## config.mk

```make
export PLATFORM = asap7
export DESIGN_NAME = stream_ctrl_burst
export DESIGN_NICKNAME = d
export VERILOG_FILES = /design/src/rtl/stream_ctrl_burst.sv
export SDC_FILE = /design/constraint.sdc
export NUM_CORES = 1
export LEC_CHECK = 0
export BUFFER_PORTS_ARGS = -buffer_cell BUFx3_ASAP7_75t_R
export CORE_AREA = 2.5 2.5 11 7.9
export CORNER = BC
export CTS_CLUSTER_DIAMETER = 8
export DETAILED_ROUTE_END_ITERATION = 10
export DIE_AREA = 0 0 13.5 10.4
export GPL_TIMING_DRIVEN = 0
export MAX_ROUTING_LAYER = M5
export PLACE_DENSITY = 0.71
export RECOVER_POWER = 25
export SYNTH_ARGS = -nofsm -noshare
export SYNTH_HDL_FRONTEND = slang
export SYNTH_SLANG_ARGS = --single-unit
```

## constraint.sdc

```tcl
# times in ps, capacitances in fF
create_clock -name clk -period 295 [get_ports clk]
set_input_delay 59 -clock clk [delete_from_list [all_inputs] [get_ports clk]]
set_output_delay 59 -clock clk [all_outputs]
set_load 1 [all_outputs]
```

## src/rtl/stream_ctrl_burst.sv

```systemverilog
// stream_ctrl_burst: output-stream controller for the result path.
// Queues accelerator completion pulses. For each one it emits a burst of
// buffer read strobes/addresses, plus registered dst_valid/dst_last toward
// the stream sink.
// Optional build macro: STREAM_CTRL_FIN_SYNC_EN adds a two-flop delay on
// get_fin so the core array completion tree has time to settle.
`timescale 1ns/1ps

module stream_ctrl_burst #(
  parameter int AW     = 8,
  parameter int PEND_W = 2
) (
  input  logic          clk,
  input  logic          rst_n,
  input  logic          get_fin,
  input  logic [AW-1:0] burst_len,
  input  logic          dst_ready,
  output logic          stream_v,
  output logic [AW-1:0] stream_a,
  output logic          dst_valid,
  output logic          dst_last,
  output logic          busy,
  output logic          overflow
);

  typedef enum logic {IDLE = 1'b0, STREAM = 1'b1} state_t;

  localparam logic [PEND_W-1:0] PEND_MAX = '1;

  state_t            state, state_d;
  logic [AW-1:0]     addr, addr_d;
  logic [AW-1:0]     len_q, len_d;
  logic [PEND_W-1:0] pend;
  logic              fin_evt;
  logic              start;
  logic              pend_nz;

  // ---- stage p0/p1: completion event alignment ----
`ifdef STREAM_CTRL_FIN_SYNC_EN
  logic fin_p0, fin_p1;

  // Delay the completion pulse by two cycles.
  always_ff @(posedge clk or negedge rst_n) begin
    if (!rst_n) begin
      fin_p0 <= 1'b0;
      fin_p1 <= 1'b0;
    end else begin
      fin_p0 <= get_fin;
      fin_p1 <= fin_p0;
    end
  end

  assign fin_evt = fin_p1;
`else
  assign fin_evt = get_fin;
`endif

  assign pend_nz  = (pend != '0);
  assign stream_v = (state == STREAM) && dst_ready;
  assign stream_a = addr;
  assign busy     = (state == STREAM) || pend_nz;

  // ---- burst sequencing ----
  // Next-state logic: start a burst, step the address, restart back-to-back or retire.
  always_comb begin
    state_d = state;
    addr_d  = addr;
    len_d   = len_q;
    start   = 1'b0;
    case (state)
      IDLE: begin
        if (pend_nz && dst_ready) begin
          start   = 1'b1;
          state_d = STREAM;
          addr_d  = '0;
          len_d   = burst_len;
        end
      end
      STREAM: begin
        if (dst_ready) begin
          if (addr != len_q) begin
            addr_d = addr + 1'b1;
          end else if (pend_nz) begin
            // Last beat with work queued: next burst follows with no gap.
            start  = 1'b1;
            addr_d = '0;
            len_d  = burst_len;
          end else begin
            state_d = IDLE;
          end
        end
      end
      default: state_d = IDLE;
    endcase
  end

  // FSM state, beat address and latched burst length.
  always_ff @(posedge clk or negedge rst_n) begin
    if (!rst_n) begin
      state <= IDLE;
      addr  <= '0;
      len_q <= '0;
    end else begin
      state <= state_d;
      addr  <= addr_d;
      len_q <= len_d;
    end
  end

  // Pending-completion counter; saturates and flags a lost completion.
  always_ff @(posedge clk or negedge rst_n) begin
    if (!rst_n) begin
      pend     <= '0;
      overflow <= 1'b0;
    end else begin
      if (fin_evt && !start) begin
        if (pend == PEND_MAX) begin
          overflow <= 1'b1;
        end else begin
          pend <= pend + 1'b1;
        end
      end else if (!fin_evt && start) begin
        pend <= pend - 1'b1;
      end
    end
  end

  // ---- stage p2: output register, aligned with one-cycle buffer read ----
  // Output flags advance only with the sink, so valid never drops without a transfer.
  always_ff @(posedge clk or negedge rst_n) begin
    if (!rst_n) begin
      dst_valid <= 1'b0;
      dst_last  <= 1'b0;
    end else if (dst_ready) begin
      dst_valid <= stream_v;
      dst_last  <= stream_v && (addr == len_q);
    end
  end

endmodule

```

==> results of run 1 <==
-- synth_stat cells, drive strengths merged (4+ instances only) --
| library cell | n | share of area, % |
|---|---|---|
| OR3 | 5 | 2.5 |
| OR2 | 5 | 2.5 |
| NAND2 | 8 | 3.6 |
| AND3 | 12 | 5.0 |
| INV | 25 | 5.2 |
| OA21 | 7 | 3.4 |
| DFFASRHQN | 22 | 39 |
| XOR2 | 8 | 6.1 |
| AO21 | 19 | 8.8 |
| XNOR2 | 8 | 6.2 |
| AND2 | 4 | 1.9 |
| BUF | 6 | 3.4 |
| AOI21 | 5 | 2.8 |
-- power by group through the flow --
stage	clock, W	combinational (W)	sequential (W)
after floorplan	0	0.000213	0.000170
after global placement	0	0.000245	0.000174
after detailed placement	0	0.000247	0.000175
after CTS	0.0000639	0.000248	0.000172
after global routing	0.0000674	0.000258	0.000174
final	0.0000633	0.000247	0.000172
-- through the flow --
step	total power (W)	worst slack [ps]	cell area (µm²)	hold WS [ps]	util (%)
after global routing	0.000500	80.5	25.6	27.5	59.2
final	0.000482	87.4	25.6	26.9	59.2
after detailed placement	0.000423	94.7	25.2	47.6	58.3
after floorplan	0.000383	107	22.1	42.1	-
after global placement	0.000419	96.2	25.2	47.0	58.3
after CTS	0.000484	86.2	25.6	23.1	59.2
-- worst max-delay path by stage --
stage                   to        start  cells after the start  slack (ps)
3_5_place_dp   stream_a[1]  stream_a[2]                      6          95
2_1_floorplan  stream_a[5]  stream_a[5]                      6         107
5_1_grt           stream_v        state                      4          81
6_report          stream_v        state                      4          87
4_1_cts           stream_v        state                      4          86
3_3_place_gp   stream_a[1]  stream_a[2]                      6          96
-- routing by layer --
metal  GRT usage [%]  wire (µm)
M7                 -          0
M2              8.32        166
M5              1.12         16
M6                 -          0
M4              1.67         43
M3              7.10        198
-- kinds of logic (layout without fill, tap and decap cells) --
group / after synthesis / after routing / synth area share (%)
AO/OA/AOI/OAI: 38 / 38 / 19.3
XOR/XNOR: 16 / 16 / 12.3
buffers and inverters: 31 / 58 / 8.61
flip-flops: 22 / 22 / 39.4
other: 1 / 22 / 0.207
AND/OR/NAND/NOR: 44 / 44 / 20.2
-- registers in the layout, summed over array words and instances (netlist names) --
name and count:
dst_last 1, dst_valid 1, len_q 8, overflow 1
pend 2, state 1, stream_a 8
-- cells in the final DEF (no fill, tap or decap), types with 2 or more instances in the layout --
| cell type | count |
|---|---|
| XNOR2x2 | 6 |
| NAND2x1 | 7 |
| BUFx3 | 22 |
| BUFx6f | 4 |
| AO21x1 | 5 |
| NOR2x1 | 3 |
| OR4x1 | 3 |
| AO32x1 | 2 |
| OR2x2 | 2 |
| OA21x2 | 7 |
| OR2x4 | 3 |
| OR3x1 | 3 |
| AND3x1 | 12 |
| XOR2x2 | 8 |
| BUFx2 | 6 |
| DFFASRHQNx1 | 22 |
| AND4x1 | 2 |
| AO21x2 | 14 |
| TIEHIx1 | 22 |
| OR3x4 | 2 |
| INVx1 | 25 |
| AND2x2 | 3 |
| XNOR2x1 | 2 |
| AOI21x1 | 5 |
-- area by class of cell --
cell class	count	area (µm²)	area share [%]
plain buffers	6	0.729	2.85
clock buffers	4	0.394	1.54
inverters	25	1.09	4.28
multi-input cells	98	10.9	42.8
flip-flops and latches	22	8.34	32.6
well taps	38	1.11	4.33
tie cells	22	0.962	3.76
repair buffers	23	2.00	7.81
-- worst max-delay path, delay by kind of cell, from the launching register on --
family	cells	cell delay [ps]
simple gates	1	18
buf+inv	3	41
flops	1	54
==> reports/metrics.csv, run 1 <==
stage,metric,value,unit
route,drcViolationCount,0,
synth,yosys_warnings,1,
setup_path,rr_endpoint,stream_a[1],
route,final_antenna_net_count,0,
timing,rsz0062_at_grt,false,
synth,postSynth.asyncResetShare,100,%
clock_network,clk_path_buf_depth,2,
pwr,power.density,18900,mW/mm²
clock_network,cts-htree-levels,1,
finish,nets,213,
place,portBuffers,23,
finish,layout.cells.non_filler,238,
clock_network,numCtsBuffers,3,
finish,n_antenna_cell,0,
status,status,"finished, final reports clean",
route,vias_per_cell,6.16,
timing,relSlewSlack,76.1,%
place,dp.cells,234,
floorplanning,die_h,10.4,µm
route,wl,423,µm
pwr,leakage,15.3,nW
pwr,combPwrFrac,51.2,%
timing,final_hold_viol_count,0,
grt,grt_pass1_wl,683,µm
synth,synthFlopType,DFFASRHQNx1,
route,via_count,1467,
flow_run,maxCapViolations,0,
pwr,switchingPower,0.000163,W
finish,area_delta_synth_final,20.9,%
synth,synth_area,21.2,µm²
setup_path,cpMostUsedCell,INVx1,
grt,grt_max_degree,23,
clock_network,clock_sinks,22,
floorplanning,coreArea,43.2,µm²
finish,layout-drive-gt1-share,41.5,%
pwr,switching_share,33.7,%
timing,worst_pin_slew,76.4,ps
route,drt_iter0_markers,62,
grt,grt_pass1_vias,1374,
grt,grt_overflow_total,0,
timing,fin_crit_sh,70.4,%
route,routedWlPerCell,1.78,µm
grt,grt.total_usage,4.87,%
finish,fillers,237,
synth,ys_seq_area_share,39.4,%
timing,min_period,208,ps
setup_path,worstSetupPathType,flop to output pin,
timing,fin_skew,2.67,ps
clock_network,clock_latency,35,ps
setup_path,path_cells,INVx1 -> NAND2x1 -> INVx1 -> BUFx3,
setup_path,r2r_slack,90,ps
pwr,clockPowerShare,13.1,%
setup_path,startpoint_type,flop,
setup_path,reg2reg_depth,6,
setup_path,critical_path_required,236,ps
timing,finalSetupViolCount,0,
floorplanning,io_pins,25,
clock_network,hold_buffers,0,
clock_network,postCtsSetupBuffers,0,
floorplanning,fp-row-count,19,
pwr,p_int,0.000319,W
timing,clock.fmax,4.82,GHz
setup_path,r2r-start,stream_a[2],
floorplanning,start_util,49.0,%
setup_path,worstSetupEndpointType,output pin,
timing,slew_violations,0,
floorplanning,dieArea,140,µm²
setup_path,cp.arrival,149,ps
pwr,seqPwrFrac,35.7,%
clock_network,cts_tree,done,
setup_path,max_stage_delay,54,ps
clock_network,root_buffer,BUFx2,
place,place.gp.congestion,0.592,
synth,synthCells,152,
pwr,ir_worst_vdd,5.18,mV
place,dp_hpwl,347,µm
timing,fin_tns_setup,0,ps
worst_hold_path,min_path_type,input pin to asynchronous set/reset pin,
clock_network,cts_repair_resize_count,0,
setup_path,cp_max_fo,4,
floorplanning,die_w,13.5,µm
setup_path,worst_path_max_delay_cell,DFFASRHQNx1,
synth,avgSynthCellArea,0.139,µm²
route,dr.pass1.iters,2,
clock_network,clk_pin_slew,27,ps
synth,synth_cell_types,32,
synth,ys_seq_elements,22,
No activity file was read; power rests on OpenSTA's default activity.
==> inputs of run 2 (changes only) <==
- clock period: 295 -> 195 ps (I/O delays scaled with it)
==> reports/metrics.csv, run 2 (synthesis gave the netlist of run 1 again) <==
stage,metric,value,unit,change
floorplanning,die_w,13.5,µm,unchanged
place,place.gp.congestion,0.592,,unchanged
setup_path,critical_path_required,219,ps,was 236 ps
timing,final_hold_viol_count,0,,unchanged
timing,rsz0062_at_grt,true,,was false
finish,area_delta_synth_final,26.5,%,was 20.9%
floorplanning,fp-row-count,19,,unchanged
clock_network,root_buffer,BUFx2,,unchanged
grt,grt.total_usage,5.11,%,was 4.87%
clock_network,hold_buffers,0,,unchanged
finish,nets,225,,was 213
route,vias_per_cell,6.31,,was 6.16
setup_path,startpoint_type,flop,,unchanged
setup_path,cp_max_fo,6,,was 4
setup_path,worstSetupEndpointType,flop,,was output pin
timing,finalSetupViolCount,11,,was 0
setup_path,r2r_slack,-3,ps,was 90 ps
finish,finish.instance_area,26.8,µm²,was 25.6 µm²
setup_path,worstSetupPathType,flop to flop,,was flop to output pin
timing,relSlewSlack,76.9,%,was 76.1%
floorplanning,start_util,49.0,%,unchanged
timing,clock.fmax,5.06,GHz,
grt,grt_pass1_vias,1427,,was 1374
timing,hold_ws,6.96,ps,was 26.9 ps
timing,min_period,198,ps,
timing,slew_violations,0,,unchanged
clock_network,clk_pin_slew,28,ps,was 27 ps
status,status,finished with violations,,"was finished, final reports clean"
timing,fin_tns_setup,-19.3,ps,was 0 ps
clock_network,clock_latency,36,ps,was 35 ps
route,via_count,1577,,was 1467
clock_network,numCtsBuffers,3,,unchanged
pwr,ir_worst_vdd,8.34,mV,was 5.18 mV
route,final_antenna_net_count,0,,unchanged
timing,worst_slack,-2.51,ps,was 87.4 ps
finish,final_common_cell,BUFx3,,was INVx1
timing,fin_crit_sh,101,%,
clock_network,clk_path_buf_depth,2,,unchanged
floorplanning,io_pins,25,,unchanged
timing,worst_pin_slew,73.8,ps,was 76.4 ps
route,wl,460,µm,was 423 µm
pwr,power.density,28100,mW/mm²,was 18900 mW/mm²
route,drt_iter0_markers,39,,was 62
place,dp_hpwl,347,µm,unchanged
finish,final_cell_mix,"BUFx3, INVx1, DFFASRHQNx1, TIEHIx1, AO21x2",,"was INVx1, DFFASRHQNx1, TIEHIx1, BUFx3, AO21x2"
setup_path,cp.arrival,221,ps,was 149 ps
pwr,leakage,16.8,nW,was 15.3 nW
floorplanning,dieArea,140,µm²,unchanged
worst_hold_path,min_path_type,input pin to asynchronous set/reset pin,,unchanged
floorplanning,coreArea,43.2,µm²,unchanged
clock_network,clock_sinks,22,,unchanged
status,violations,setup timing,,
place,portBuffers,23,,unchanged
clock_network,cts_tree,done,,unchanged
finish,layout-drive-gt1-share,45.3,%,was 41.5%
grt,grt_max_degree,23,,unchanged
grt,grt_overflow_total,0,,unchanged
floorplanning,die_h,10.4,µm,unchanged
route,dr.pass1.iters,4,,was 2
route,routedWlPerCell,1.84,µm,was 1.78 µm
finish,n_antenna_cell,0,,unchanged
route,drcViolationCount,0,,unchanged
flow_run,maxCapViolations,0,,unchanged
place,dpl_cell_area,25.2,µm²,unchanged
timing,fin_skew,3.64,ps,was 2.67 ps
grt,grt_pass1_wl,711,µm,was 683 µm
finish,final_core_util,61.9,%,was 59.2%
clock_network,cts-htree-levels,1,,unchanged
[run 2: cell count changes in the layout (fill, tap and decap cells not counted), sizes merged]
| cell | before | now |
|---|---|---|
| NAND2 | 8 | 9 |
| BUF | 33 | 44 |
[run 2: cell type report]
type,instances,area (µm²)
multi-input cells,99,11.1
repair buffers,34,3.02
flip-flops and latches,22,8.34
well taps,38,1.11
tie cells,22,0.962
plain buffers,6,0.729
clock buffers,4,0.394
inverters,25,1.09
fillers,224,16.5
[run 2: where the power goes]
group          switching, W  internal (W)  leakage [nW]  total [W]
sequential        0.0000552      0.000204          2.51   0.000259
combinational      0.000146      0.000250          14.0   0.000396
clock             0.0000514     0.0000441         0.283  0.0000955
total              0.000253      0.000498          16.8   0.000751
[run 2: critical path, stage by stage (launching register included)]
cell,delay [ps]
DFFASRHQNx1,59
XNOR2x2,26
AND4x1,30
AO21x2,21
BUFx6f,16
AND3x1,19
AO21x2,12
[run 2: final timing paths]
path                              start  cells past startpoint          end
hold / removal                    rst_n                      1  stream_a[4]
hold reg to reg                overflow                      2     overflow
setup reg to reg            stream_a[3]                      6     len_q[4]
max in group asynchronous         rst_n                      1  stream_a[6]
min in group clk           burst_len[5]                      2     len_q[5]
setup / recovery            stream_a[3]                      6     len_q[4]
[run 2: stage by stage]
step | instances | total power [W] | setup slack (ps)
after global placement | 234 | 0.000634 | -3.76
after detailed placement | 234 | 0.000639 | -5.27
after CTS | 245 | 0.000748 | -1.89
after global routing | 250 | 0.000776 | -6.60
final | 250 | 0.000751 | -2.51
after floorplan | 173 | 0.000579 | 7.44
[run 2: layer usage]
layer  track usage [%]  part of all wire [%]  wire [µm]  vias to the layer above
M5                1.12                   3.5         16                        0
M3                7.66                    48        221                       83
M6                   -                     0          0                        0
M1                   -                     -          -                      600
M4                1.53                   9.6         44                       13
M7                   -                     0          0                        -
M2                8.77                    38        177                      881
[run 2: repair_timing]
action                     CTS  global route
setup buffers                5             5
gates resized for setup      3             0
cloned                       2             0
setup endpoints to repair   16            19
pin swaps                    6             5
==> inputs of run 3 (changes only) <==
- ABC_AREA: unset -> 1
- CORE_AREA: 2.5 2.5 11 7.9 -> 2.5 2.5 10.7 7.7
- DIE_AREA: 0 0 13.5 10.4 -> 0 0 13.2 10.2
- PLACE_DENSITY: 0.71 -> 0.72
- clock period: 195 -> 223 ps (I/O delays scaled with it)
==> reports/metrics.csv, run 3 <==
stage,metric,value,unit,change
synth,synth_area,19.6,µm²,was 21.2 µm²
synth,avgSynthCellArea,0.142,µm²,was 0.139 µm²
timing,worst_pin_slew,71.6,ps,was 73.8 ps
place,dpl_cell_area,23.6,µm²,was 25.2 µm²
grt,grt_pass1_wl,612,µm,was 711 µm
place,place.gp.congestion,0.593,,was 0.592
floorplanning,start_util,49.3,%,was 49.0%
setup_path,worst_path_max_delay_cell,DFFASRHQNx1,,unchanged
timing,final_hold_viol_count,0,,unchanged
finish,nets,205,,was 225
synth,yosys_warnings,1,,unchanged
finish,finish.instance_area,24.3,µm²,was 26.8 µm²
synth,synth_area_leader_cell,DFFASRHQNx1,,unchanged
worst_hold_path,min_path_type,input pin to asynchronous set/reset pin,,unchanged
setup_path,cpMostUsedCell,NAND2x1,,was AO21x2
timing,slew_violations,0,,unchanged
clock_network,clock_sinks,22,,unchanged
setup_path,cp_max_fo,10,,was 6
timing,min_period,213,ps,was 198 ps
clock_network,cts_tree,done,,unchanged
floorplanning,coreArea,39.6,µm²,was 43.2 µm²
timing,fin_crit_sh,95.5,%,was 101%
synth,synth_top_area_share,42.7,%,was 39.4%
floorplanning,io_pins,25,,unchanged
route,dr.pass1.iters,2,,was 4
grt,grt_pass1_vias,1264,,was 1427
floorplanning,die_w,13.2,µm,was 13.5 µm
setup_path,critical_path_required,246,ps,was 219 ps
setup_path,worstSetupEndpointType,flop,,unchanged
timing,clock.fmax,4.69,GHz,was 5.06 GHz
synth,synthCells,138,,was 152
route,routedWlPerCell,1.64,µm,was 1.84 µm
route,drcViolationCount,0,,unchanged
floorplanning,fp-row-count,18,,was 19
synth,synthFlopType,DFFASRHQNx1,,unchanged
setup_path,path_cells,XOR2x2 -> NOR2x1 -> NAND2x1 -> OAI21x1 -> NAND2x2 -> BUFx6f -> NAND2x1 -> OA21x2,,was XNOR2x2 -> AND4x1 -> AO21x2 -> BUFx6f -> AND3x1 -> AO21x2
route,wl,373,µm,was 460 µm
setup_path,worstSetupPathType,flop to flop,,unchanged
route,vias_per_cell,5.60,,was 6.31
clock_network,clock_latency,36,ps,about the same
finish,area_delta_synth_final,24.5,%,was 26.5%
clock_network,root_buffer,BUFx2,,unchanged
route,final_antenna_net_count,0,,unchanged
timing,finalSetupViolCount,0,,was 11
setup_path,cp.arrival,236,ps,was 221 ps
synth,synthTopCellsByArea,"DFFASRHQNx1, NAND2x1, XOR2x2",,"was DFFASRHQNx1, AO21x2, XOR2x2"
clock_network,hold_buffers,0,,unchanged
timing,fin_skew,3.92,ps,was 3.64 ps
timing,relSlewSlack,77.6,%,was 76.9%
finish,final_common_cell,BUFx3,,unchanged
synth,synth.most_common_cell,INVx1,,unchanged
route,drt_iter0_markers,22,,was 39
grt,grt_max_degree,23,,unchanged
status,status,"finished, final reports clean",,was finished with violations
clock_network,clk_pin_slew,29,ps,was 28 ps
setup_path,startpoint_type,flop,,unchanged
grt,grt.total_usage,4.58,%,was 5.11%
pwr,ir_worst_vdd,5.42,mV,was 8.34 mV
place,dp_hpwl,305,µm,was 347 µm
timing,rsz0062_at_grt,false,,was true
pwr,power.density,17900,mW/mm²,was 28100 mW/mm²
clock_network,postCtsSetupBuffers,1,,was 5
clock_network,clk_path_buf_depth,2,,unchanged
setup_path,max_stage_delay,54,ps,was 59 ps
timing,fin_tns_setup,0,ps,was -19.3 ps
place,portBuffers,24,,was 23
clock_network,cts_repair_resize_count,0,,was 3
synth,netlist_top_cells_count,"INVx1, DFFASRHQNx1, NAND2x1",,"was INVx1, DFFASRHQNx1, AO21x2"
setup_path,crit_buf_inv,1,,unchanged
clock_network,cts-htree-levels,1,,unchanged
finish,final_cell_mix,"BUFx3, INVx1, NAND2x1, DFFASRHQNx1, TIEHIx1",,"was BUFx3, INVx1, DFFASRHQNx1, TIEHIx1, AO21x2"
finish,n_antenna_cell,0,,unchanged
flow_run,maxCapViolations,0,,unchanged
synth,synth_cell_types,21,,was 32
floorplanning,die_h,10.2,µm,was 10.4 µm
clock_network,numCtsBuffers,3,,unchanged
route,via_count,1276,,was 1577
synth,postSynth.asyncResetShare,100,%,unchanged
setup_path,cpLargestDelayFamily,flip-flops,,unchanged
synth,ys_seq_elements,22,,unchanged
synth,ys_seq_area_share,42.7,%,was 39.4%
grt,grt_overflow_total,0,,unchanged
pwr,leakage,13.8,nW,was 16.8 nW
finish,layout-drive-gt1-share,32.3,%,was 45.3%
floorplanning,dieArea,135,µm²,was 140 µm²
-- run 3: changes by cell type after synthesis, moves of 3 or more --
cell and delta:
NAND2x1 +15, AO21x2 -14, NOR2x1 +11, AND3x1 -10
AO22x1 +5, OAI21x1 +5, BUFx6f -3, OR2x4 -3
OR3x1 -3, OR4x1 -3
-- run 3: worst paths after layout --
path / end / slack [ps] / cells past startpoint / startpoint
worst max-delay path: len_q[5] / 10 / 8 / stream_a[0]
worst min-delay path: len_q[1] / 14 / 1 / rst_n
worst max register to register: len_q[5] / 10 / 8 / stream_a[0]
worst min register to register: overflow / 48 / 2 / overflow
max in group asynchronous: stream_a[2] / 192 / 1 / rst_n
min in group clk: len_q[7] / 19 / 2 / burst_len[7]
-- run 3: layer usage --
layer	vias to the layer above	track usage (%)	wire length (µm)
M7	-	-	0
M6	0	-	0
M5	0	0.720	14
M3	62	6.58	167
M1	510	-	-
M2	691	7.81	148
M4	13	1.96	42
-- run 3: cell families (layout without fill, tap and decap cells) --
logic type | count (synthesis) | after routing | share of synthesized area [%]
other | 1 | 22 | 0.224
AND/OR/NAND/NOR | 42 | 42 | 19.8
AO/OA/AOI/OAI | 31 | 31 | 17.6
XOR/XNOR | 16 | 16 | 13.3
buffers and inverters | 26 | 59 | 6.49
flip-flops | 22 | 22 | 42.7
-- run 3: through the flow --
step                      util [%]  total power, W  worst slack [ps]  cells  hold WS [ps]
after global placement        59.6        0.000359              6.95    219          46.3
final                         61.4        0.000435              10.0    228          14.3
after detailed placement      59.6        0.000364              4.52    219          47.0
after global routing          61.4        0.000451              2.81    228          13.8
after floorplan                  -        0.000320              22.0    159          27.7
after CTS                     60.6        0.000437              3.98    224          7.85
-- run 3: layout make-up --
cell class	instances	area, µm²
Inverter	25	1.12
Buffer	1	0.146
Fill cell	229	15.3
Tap cell	36	1.05
Tie cell	22	0.962
Clock buffer	3	0.219
Multi-Input combinational cell	89	9.90
Timing Repair Buffer	29	2.52
Sequential cell	22	8.34
Clock inverter	1	0.0729
-- run 3: worst register-to-register path, stage by stage (launching register included) --
cell	delay, ps
DFFASRHQNx1	54
XOR2x2	27
NOR2x1	9
NAND2x1	9
OAI21x1	25
NAND2x2	24
BUFx6f	24
NAND2x1	11
OA21x2	17
-- run 3: power breakdown --
group          internal [W]  total (W)  switching, W
Clock             0.0000210  0.0000681     0.0000471
Combinational      0.000104   0.000195     0.0000918
Sequential         0.000149   0.000171     0.0000229
Total              0.000273   0.000435      0.000162
